### config.mk
export PLATFORM = ihp-sg13g2
export DESIGN_NAME = mul_div_sequencer
export DESIGN_NICKNAME = d
export VERILOG_FILES = /design/src/rtl/mul_div_sequencer_pkg.sv /design/src/rtl/mul_div_sequencer_units.sv /design/src/rtl/mul_div_sequencer.sv
export SDC_FILE = /design/constraint.sdc
export NUM_CORES = 1
export LEC_CHECK = 0
export ABC_AREA = 1
export BUFFER_PORTS_ARGS = -buffer_cell sg13g2_buf_2
export CAP_MARGIN = 20
export CORE_ASPECT_RATIO = 1.75
export CORE_UTILIZATION = 65
export DETAILED_ROUTE_END_ITERATION = 12
export MAX_ROUTING_LAYER = Metal4
export PLACE_DENSITY = 0.87
export SYNTH_ARGS = -nofsm -noshare
export SYNTH_HDL_FRONTEND = slang
export SYNTH_SLANG_ARGS = --single-unit
### constraint.sdc
create_clock -name clk -period 9.9 [get_ports clk]
set_clock_uncertainty 0.15 [all_clocks]
set_input_delay 1.98 -clock clk [delete_from_list [all_inputs] [get_ports clk]]
set_output_delay 1.98 -clock clk [all_outputs]
set_load 0.005 [all_outputs]
### src/rtl/mul_div_sequencer_pkg.sv
// Shared types for the iterative multiply/divide sequencer: op codes, FSM states
// and the default iteration count.
package mul_div_sequencer_pkg;

  localparam int unsigned MD_ITER = 32;

  typedef enum logic [1:0] {
    MD_OP_MULU = 2'd0,
    MD_OP_MULS = 2'd1,
    MD_OP_DIVU = 2'd2,
    MD_OP_DIVS = 2'd3
  } md_op_e;

  typedef enum logic [2:0] {
    MD_ST_IDLE = 3'd0,
    MD_ST_PREP = 3'd1,
    MD_ST_RUN  = 3'd2,
    MD_ST_FIX  = 3'd3,
    MD_ST_DONE = 3'd4
  } md_state_e;

  function automatic logic op_is_div(input md_op_e o);
    return (o == MD_OP_DIVU) || (o == MD_OP_DIVS);
  endfunction

  function automatic logic op_is_signed(input md_op_e o);
    return (o == MD_OP_MULS) || (o == MD_OP_DIVS);
  endfunction

endpackage

### src/rtl/mul_div_sequencer_units.sv
// Arithmetic primitives used by the sequencer: a carry-in/carry-out adder and
// an incrementer used for two's-complement negation of inverted values.
module AdderUnit #(
  parameter int unsigned N = 33
) (
  input  logic [N-1:0] a,
  input  logic [N-1:0] b,
  input  logic         in_c,
  output logic [N-1:0] sum,
  output logic         out_c
);
  assign {out_c, sum} = {1'b0, a} + {1'b0, b} + {{N{1'b0}}, in_c};
endmodule

module IncrementerUnit #(
  parameter int unsigned N = 32
) (
  input  logic [N-1:0] a,
  output logic [N-1:0] y
);
  assign y = a + {{(N-1){1'b0}}, 1'b1};
endmodule

### src/rtl/mul_div_sequencer.sv
// Iterative multiply (radix-2 shift-add) / divide (restoring) sequencer built
// around one shared (WIDTH+1)-bit adder, with abort and a one-cycle done pulse.
module mul_div_sequencer
  import mul_div_sequencer_pkg::*;
#(
  parameter int unsigned WIDTH = MD_ITER
) (
  input  logic             clk,
  input  logic             rst_n,
  input  logic             start,
  input  logic [1:0]       op,
  input  logic [WIDTH-1:0] a,
  input  logic [WIDTH-1:0] b,
  input  logic             abort,
  output logic             busy,
  output logic             done,
  output logic [WIDTH-1:0] res_hi,
  output logic [WIDTH-1:0] res_lo,
  output logic             div_zero,
  output logic             ovl
);

  localparam int unsigned CW = $clog2(WIDTH);

  md_state_e        state_q, state_d;
  md_op_e           op_q, op_d;
  logic [WIDTH-1:0] a_q, a_d, opd_q, opd_d, acc_q, acc_d, mpl_q, mpl_d;
  logic [WIDTH-1:0] res_hi_q, res_hi_d, res_lo_q, res_lo_d;
  logic [CW-1:0]    cnt_q, cnt_d;
  logic             neg_res_q, neg_res_d, neg_rem_q, neg_rem_d;
  logic             ovl_pend_q, ovl_pend_d, div_zero_q, div_zero_d, ovl_q, ovl_d;

  logic             is_div, is_sgn, dvs_zero;
  logic [WIDTH-1:0] abs_a, abs_b, quo_neg, rem_neg;
  logic [2*WIDTH-1:0] prod_neg;
  logic [WIDTH:0]   add_a, add_b, add_s;
  logic             add_c, add_co;

  assign is_div   = op_is_div(op_q);
  assign is_sgn   = op_is_signed(op_q);
  assign dvs_zero = (opd_q == '0);
  assign abs_a    = (is_sgn && a_q[WIDTH-1])   ? ('0 - a_q)   : a_q;
  assign abs_b    = (is_sgn && opd_q[WIDTH-1]) ? ('0 - opd_q) : opd_q;

  // Divide trial-subtracts via inverted divisor + carry-in; carry out means no borrow.
  always_comb begin
    if (is_div) begin
      add_a = {acc_q, mpl_q[WIDTH-1]};
      add_b = ~{1'b0, opd_q};
      add_c = 1'b1;
    end else begin
      add_a = {1'b0, acc_q};
      add_b = mpl_q[0] ? {1'b0, opd_q} : '0;
      add_c = 1'b0;
    end
  end

  AdderUnit #(.N(WIDTH + 1)) u_add (
    .a(add_a), .b(add_b), .in_c(add_c), .sum(add_s), .out_c(add_co)
  );

  IncrementerUnit #(.N(2 * WIDTH)) u_inc_prod (.a(~{acc_q, mpl_q}), .y(prod_neg));
  IncrementerUnit #(.N(WIDTH))     u_inc_quo  (.a(~mpl_q),          .y(quo_neg));
  IncrementerUnit #(.N(WIDTH))     u_inc_rem  (.a(~acc_q),          .y(rem_neg));

  always_ff @(posedge clk or negedge rst_n) begin
    if (!rst_n) begin
      state_q    <= MD_ST_IDLE;
      op_q       <= MD_OP_MULU;
      a_q        <= '0;
      opd_q      <= '0;
      acc_q      <= '0;
      mpl_q      <= '0;
      cnt_q      <= '0;
      neg_res_q  <= 1'b0;
      neg_rem_q  <= 1'b0;
      ovl_pend_q <= 1'b0;
      res_hi_q   <= '0;
      res_lo_q   <= '0;
      div_zero_q <= 1'b0;
      ovl_q      <= 1'b0;
    end else begin
      state_q    <= state_d;
      op_q       <= op_d;
      a_q        <= a_d;
      opd_q      <= opd_d;
      acc_q      <= acc_d;
      mpl_q      <= mpl_d;
      cnt_q      <= cnt_d;
      neg_res_q  <= neg_res_d;
      neg_rem_q  <= neg_rem_d;
      ovl_pend_q <= ovl_pend_d;
      res_hi_q   <= res_hi_d;
      res_lo_q   <= res_lo_d;
      div_zero_q <= div_zero_d;
      ovl_q      <= ovl_d;
    end
  end

  always_comb begin
    state_d = state_q;
    if (state_q == MD_ST_IDLE) begin
      if (start && !abort) state_d = MD_ST_PREP;
    end else if (abort) begin
      state_d = MD_ST_IDLE;
    end else begin
      case (state_q)
        MD_ST_PREP: state_d = (is_div && dvs_zero) ? MD_ST_DONE : MD_ST_RUN;
        MD_ST_RUN:  if (cnt_q == '0) state_d = MD_ST_FIX;
        MD_ST_FIX:  state_d = MD_ST_DONE;
        MD_ST_DONE: state_d = MD_ST_IDLE;
        default:    state_d = MD_ST_IDLE;
      endcase
    end
  end

  // Result registers are written only on the edge that enters DONE.
  always_comb begin
    op_d       = op_q;
    a_d        = a_q;
    opd_d      = opd_q;
    acc_d      = acc_q;
    mpl_d      = mpl_q;
    cnt_d      = cnt_q;
    neg_res_d  = neg_res_q;
    neg_rem_d  = neg_rem_q;
    ovl_pend_d = ovl_pend_q;
    res_hi_d   = res_hi_q;
    res_lo_d   = res_lo_q;
    div_zero_d = div_zero_q;
    ovl_d      = ovl_q;
    case (state_q)
      MD_ST_IDLE: begin
        if (start && !abort) begin
          op_d  = md_op_e'(op);
          a_d   = a;
          opd_d = b;
        end
      end
      MD_ST_PREP: begin
        acc_d      = '0;
        cnt_d      = CW'(WIDTH - 1);
        neg_res_d  = is_sgn && (a_q[WIDTH-1] ^ opd_q[WIDTH-1]);
        neg_rem_d  = is_sgn && a_q[WIDTH-1];
        ovl_pend_d = (op_q == MD_OP_DIVS) && (a_q == {1'b1, {(WIDTH-1){1'b0}}}) && (opd_q == '1);
        mpl_d      = is_div ? abs_a : abs_b;
        opd_d      = is_div ? abs_b : abs_a;
        if (is_div && dvs_zero && !abort) begin
          res_hi_d   = a_q;
          res_lo_d   = '1;
          div_zero_d = 1'b1;
          ovl_d      = 1'b0;
        end
      end
      MD_ST_RUN: begin
        cnt_d = cnt_q - CW'(1);
        if (is_div) begin
          if (add_co) begin
            acc_d = add_s[WIDTH-1:0];
            mpl_d = {mpl_q[WIDTH-2:0], 1'b1};
          end else begin
            acc_d = {acc_q[WIDTH-2:0], mpl_q[WIDTH-1]};
            mpl_d = {mpl_q[WIDTH-2:0], 1'b0};
          end
        end else begin
          acc_d = add_s[WIDTH:1];
          mpl_d = {add_s[0], mpl_q[WIDTH-1:1]};
        end
      end
      MD_ST_FIX: begin
        if (!abort) begin
          if (is_div) begin
            res_lo_d = neg_res_q ? quo_neg : mpl_q;
            res_hi_d = neg_rem_q ? rem_neg : acc_q;
          end else begin
            {res_hi_d, res_lo_d} = neg_res_q ? prod_neg : {acc_q, mpl_q};
          end
          div_zero_d = 1'b0;
          ovl_d      = ovl_pend_q;
        end
      end
      default: ;
    endcase
  end

  always_comb begin
    busy     = (state_q != MD_ST_IDLE);
    done     = (state_q == MD_ST_DONE);
    res_hi   = res_hi_q;
    res_lo   = res_lo_q;
    div_zero = div_zero_q;
    ovl      = ovl_q;
  end

endmodule

==> impl_metrics.py, run 1 <==
metrics = {
    "sta": {
        "rsz0062_at_grt": "false",
        "timing.setup.tns_ns": 0,
        "worst_slew_pin_slew_ns": 0.453,
        "hold_violations": 0,
        "max_freq_mhz": 204,
        "drv_fanout": 0,
        "finalCriticalPeriod_ns": 4.89,
        "period_share": 0.494,
        "setup_viol": 0,
        "maxSlewHeadroom": 0.820,
        "timing.final.max_slew_violations": 0,
    },
    "synthesis": {
        "netlist.area_leader.share": 0.363,
        "yosysUniqueCellTypes": 33,
        "ys_seq_elements": 207,
        "synthCells": 2260,
        "synth_area_leader_cell": "dfrbpq_1",
        "synth_area_leaders": "dfrbpq_1 36%, nand2_1 10%, o21ai_1 9.0%",
        "synth_ff_type": "dfrbpq_1",
        "yosysWarningCount": 1,
        "synth_fp_nets": 2330,
        "netlist_area_mm2": 0.0279,
        "ys_seq_area_frac": 0.363,
        "syn_area_per_cell_um2": 12.4,
    },
    "cts": {
        "clk_latency_ns": 0.31,
        "cts_setup_buffers": 0,
        "htreeDepth": 2,
        "holdBufCountCts": 0,
        "ctsResizeCount": 0,
        "cts_sinks": 207,
        "numCtsBuffers": 31,
        "root_buffer": "buf_8",
        "cts_tree": "built",
        "clkTransAtPathRegs_ns": 0.03,
        "max-clock-path-buffers": 3,
    },
    "setup_path": {
        "slowest_delay_ns": 0.21,
        "criticalPathCategory": "flop to flop",
        "path_delay_family": "simple AND/OR/NAND/NOR gates",
        "crit_top_cell": "nand2_1",
        "worstPathArrival_ns": 4.93,
        "r2r_end": "acc_q[23]",
        "crit_slowest_cell": "buf_1",
        "timing.rr.start": "op_q[1]",
        "r2r_cells": 44,
        "critPathBufInv": 8,
        "regToRegSetupSlack_ns": 5.01,
        "worstSetupStartpointType": "flop",
        "cp-end-kind": "flop",
        "cp.required_ns": 9.94,
        "crit_fanout": 8,
    },
    "place": {
        "place_inst": 2382,
        "dp_hpwl_um": 56800,
        "port_buffers": 137,
        "gp_congestion": 0.692,
    },
    "floorplanning": {
        "coreArea_mm2": 0.0425,
        "start_util": 0.658,
        "io-pin-count": 138,
        "placementRows": 72,
        "die_x_um": 192,
        "die_h_um": 309,
        "taps": 0,
        "die_area_mm2": 0.0593,
    },
    "routing": {
        "wl_metal2_um": 33200,
        "wl_per_cell_um": 28.6,
        "drt_iter0_drc": 1748,
        "ant_nets": 0,
        "via_per_inst": 6.87,
        "dr_wl_metal4_um": 11000,
        "post-route-drc-count": 0,
        "dr.pass1.iters": 5,
        "wirelength_um": 69200,
        "vias": 16600,
        "wl_metal3_um": 25100,
    },
    "cells_and_area": {
        "num-fill-cells": 2073,
        "areaGrowthSynthToFinish_pct": 8.15,
        "nNetsFinal": 2485,
        "layout-drive-gt1-share": 0.0886,
        "diodes": 0,
        "final_cells": 2416,
    },
    "hold_path": {
        "hold_path_class": "flop to flop",
        "worstHoldStart": "res_lo[12]",
        "hold_end": "res_lo[12]",
        "hold_depth": 2,
    },
    "global_route": {
        "grt_max_degree": 9,
        "grt_usage": 0.212,
        "antenna_found_initial": 0,
        "overflow": 0,
        "grt_pass1_vias": 14800,
        "grt_pass1_wl_um": 105000,
    },
    "run": {
        "drv_cap": 0,
    },
    "run_status": {
        "status": "completed",
    },
}
## sequential cells by signal (all words and copies together) (netlist names), 2 cells and up
register and flops:
res_lo 32, cnt_q 5, state_q 3, a_q 32, opd_q 32, op_q 2
mpl_q 32, res_hi 32, acc_q 32
## worst max path at each step
stage               slack (ns)     start  cells past startpoint         end
floorplan                 6.62  mpl_q[0]                     42  res_hi[23]
global placement          5.32  opd_q[0]                     31  res_hi[19]
detailed placement        5.18   op_q[1]                     44   acc_q[23]
CTS                       5.14   op_q[1]                     44   acc_q[23]
global route              4.58   op_q[1]                     44   acc_q[23]
finish                    5.01   op_q[1]                     44   acc_q[23]
## layer usage
metal | vias to the layer above | part of all wire | track usage
Metal1 | 7804 | - | -
Metal5 | - | 0 | -
Metal2 | 7531 | 0.48 | 0.410
Metal4 | 0 | 0.16 | 0.0391
Metal3 | 1259 | 0.36 | 0.191
## worst register-to-register path: cells and delay by family (launching register included)
family / cells / stage delay, ns
simple gates: 33 / 2.70
xor+xnor: 1 / 0.15
buf+inv: 8 / 1.43
flops: 1 / 0.18
compound gates: 2 / 0.16
## synth_stat cells, drive strengths merged, types with 6 or more instances
cell / count
a21o: 24
nor3: 46
dfrbpq: 207
nand4: 11
nand2: 395
nor2: 214
xnor2: 98
o21ai: 278
nand2b: 70
xor2: 13
nand3: 87
mux2: 14
a221oi: 31
nor2b: 41
buf: 205
a22oi: 44
inv: 247
a21oi: 222
nor4: 6
## metrics by stage
step                      cell area [µm²]   util  worst slack [ns]  hold slack (ns)
after CTS                           30200  0.711              5.14            0.138
after detailed placement            28800  0.678              5.18            0.130
after global placement              28800  0.678              5.32            0.127
final                               30200  0.711              5.01            0.134
after floorplan                     27900      -              6.62            0.118
after global routing                30200  0.711              4.58            0.156
## cells in the final DEF, fill, tap and decap left out, types with 38 or more instances in the layout
master    instances
a21oi_1         221
a22oi_1          44
buf_1           190
buf_2           137
dfrbpq_1        207
inv_1           240
nand2_1         383
nand2b_1         70
nand3_1          87
nor2_1          199
nor2b_1          38
nor3_1           41
o21ai_1         278
xnor2_1          98
## logic make-up after synthesis
kind of cell,count (synthesis),share of synthesized area
flip-flops,207,0.363
buffers and inverters,452,0.111
AND/OR/NAND/NOR,877,0.252
XOR/XNOR,111,0.0577
multiplexers,14,0.00910
AO/OA/AOI/OAI,599,0.207
## cell type report
| class | count | area (µm²) | share of cell area |
|---|---|---|---|
| Clock buffer | 33 | 1390 | 0.0460 |
| Inverter | 247 | 1360 | 0.0451 |
| Timing Repair Buffer | 327 | 2620 | 0.0868 |
| Sequential cell | 207 | 10100 | 0.336 |
| Multi-Input combinational cell | 1601 | 14700 | 0.486 |
| Clock inverter | 1 | 5.44 | 0.000180 |
Power of run 1 is left out: the tool's default activity adds up to more than one toggle a clock period on the data nets, which glitch-free logic cannot reach.
==> run 2: changes to the inputs <==
CORE_UTILIZATION = 56   (was 65)
PLACE_DENSITY = 0.8   (was 0.87)
clock period = 4.3 ns   (was 9.9 ns; I/O delays follow)
==> impl_metrics.py, run 2 (synthesized netlist as in run 1, its figures left out) <==
metrics = {
    "cells_and_area": {
        "diodes": 0,
        "areaGrowthSynthToFinish_pct": 9.53,
        "final_util": 0.624,
        "num-fill-cells": 2664,
        "final_common_cell": "nand2_1",
        "final_cells": 2441,
        "layout_common_cells": "381 x nand2_1, 278 x o21ai_1, 239 x inv_1",
        "nNetsFinal": 2510,
        "layout-drive-gt1-share": 0.0983,
    },
    "routing": {
        "wirelength_um": 73700,
        "dr.pass1.iters": 5,
        "drt_iter0_drc": 1662,
        "post-route-drc-count": 0,
        "vias": 16800,
        "wl_per_cell_um": 30.2,
        "via_per_inst": 6.88,
        "ant_nets": 0,
    },
    "floorplanning": {
        "io-pin-count": 138,
        "taps": 0,
        "coreArea_mm2": 0.0490,
        "die_area_mm2": 0.0673,
        "start_util": 0.569,
        "placementRows": 77,
        "die_h_um": 330,
        "die_x_um": 204,
    },
    "sta": {
        "timing.final.max_slew_violations": 0,
        "worst_slew_pin_slew_ns": 0.534,
        "max_freq_mhz": 252,
        "maxSlewHeadroom": 0.787,
        "period_share": 0.922,
        "setup_ws_ns": 0.335,
        "setup_viol": 0,
        "hold_violations": 0,
        "finalCriticalPeriod_ns": 3.97,
        "timing.setup.tns_ns": 0,
        "drv_fanout": 0,
    },
    "hold_path": {
        "hold_depth": 2,
        "hold_path_class": "flop to flop",
    },
    "cts": {
        "clk_latency_ns": 0.25,
        "numCtsBuffers": 31,
        "cts_sinks": 207,
        "clkTransAtPathRegs_ns": 0.03,
        "htreeDepth": 2,
        "max-clock-path-buffers": 3,
        "root_buffer": "buf_16",
        "cts_tree": "built",
    },
    "global_route": {
        "grt_usage": 0.198,
        "grt_pass1_vias": 15000,
        "overflow": 0,
        "metal3_usage": 0.171,
        "use_metal4": 0.0438,
        "grt_pass1_wl_um": 109000,
        "top_usage_layer": "Metal2",
        "metal2_usage": 0.387,
        "antenna_found_initial": 0,
        "grt_max_degree": 9,
    },
    "setup_path": {
        "cp.required_ns": 4.27,
        "worstSetupStartpointType": "flop",
        "crit_fanout": 8,
        "worstPathArrival_ns": 3.94,
        "r2r_cells": 29,
        "crit_top_cell": "nor2_1",
        "criticalPathCategory": "flop to flop",
        "crit_slowest_cell": "buf_1",
        "cp-end-kind": "flop",
        "slowest_delay_ns": 0.25,
    },
    "place": {
        "place_inst": 2394,
        "dpl_worst_slack_ns": 0.122,
        "dp_hpwl_um": 60700,
        "gp_congestion": 0.690,
        "port_buffers": 137,
    },
    "run_status": {
        "status": "completed",
    },
    "run": {
        "drv_cap": 0,
    },
}
run 2: changes by cell type in the layout (fill, tap and decap cells not counted), sizes merged:
| cell | previous run | this run |
|---|---|---|
| buf | 360 | 385 |
run 2: cell type report:
class | instances | area, µm² | share of cell area
inverters | 247 | 1360 | 0.0446
clock inverters | 1 | 5.44 | 0.000178
multi-input cells | 1601 | 14700 | 0.481
flip-flops and latches | 207 | 10100 | 0.332
repair buffers | 352 | 2860 | 0.0936
clock buffers | 33 | 1500 | 0.0489
run 2: repair_timing:
item                                    CTS  global route
hold buffers                              0             0
endpoints found under the setup margin    0            67
setup buffers                             0            13
gates resized for setup                   0            13
run 2: layer usage:
metal / share of wire / wire length, µm
Metal4: 0.16 / 11800
Metal3: 0.35 / 26000
Metal2: 0.49 / 35900
Metal5: 0 / 0
run 2: critical path: cells and delay by family (launching register included):
| family | cells | cell delay, ns |
|---|---|---|
| AOI/OAI and AO/OA | 2 | 0.24 |
| DFF | 1 | 0.22 |
| and+or+nand+nor | 23 | 2.58 |
| buffers and inverters | 4 | 0.62 |
run 2: worst paths after layout:
check	start	to	slack (ns)
hold reg to reg	res_lo[15]	res_lo[15]	0.13
min in group asynchronous	rst_n	a_q[31]	0.70
setup reg to reg	opd_q[0]	res_hi[0]	0.33
max in group asynchronous	rst_n	opd_q[14]	2.29
hold / removal	res_lo[15]	res_lo[15]	0.13
setup / recovery	opd_q[0]	res_hi[0]	0.33
run 2: through the flow:
step | area [µm²] | hold WS [ns]
final | 30600 | 0.135
after global routing | 30600 | 0.158
after CTS | 30400 | 0.138
after detailed placement | 28900 | 0.130
after global placement | 28900 | 0.126
after floorplan | 27900 | 0.118
Power of run 2 is left out for the same reason.
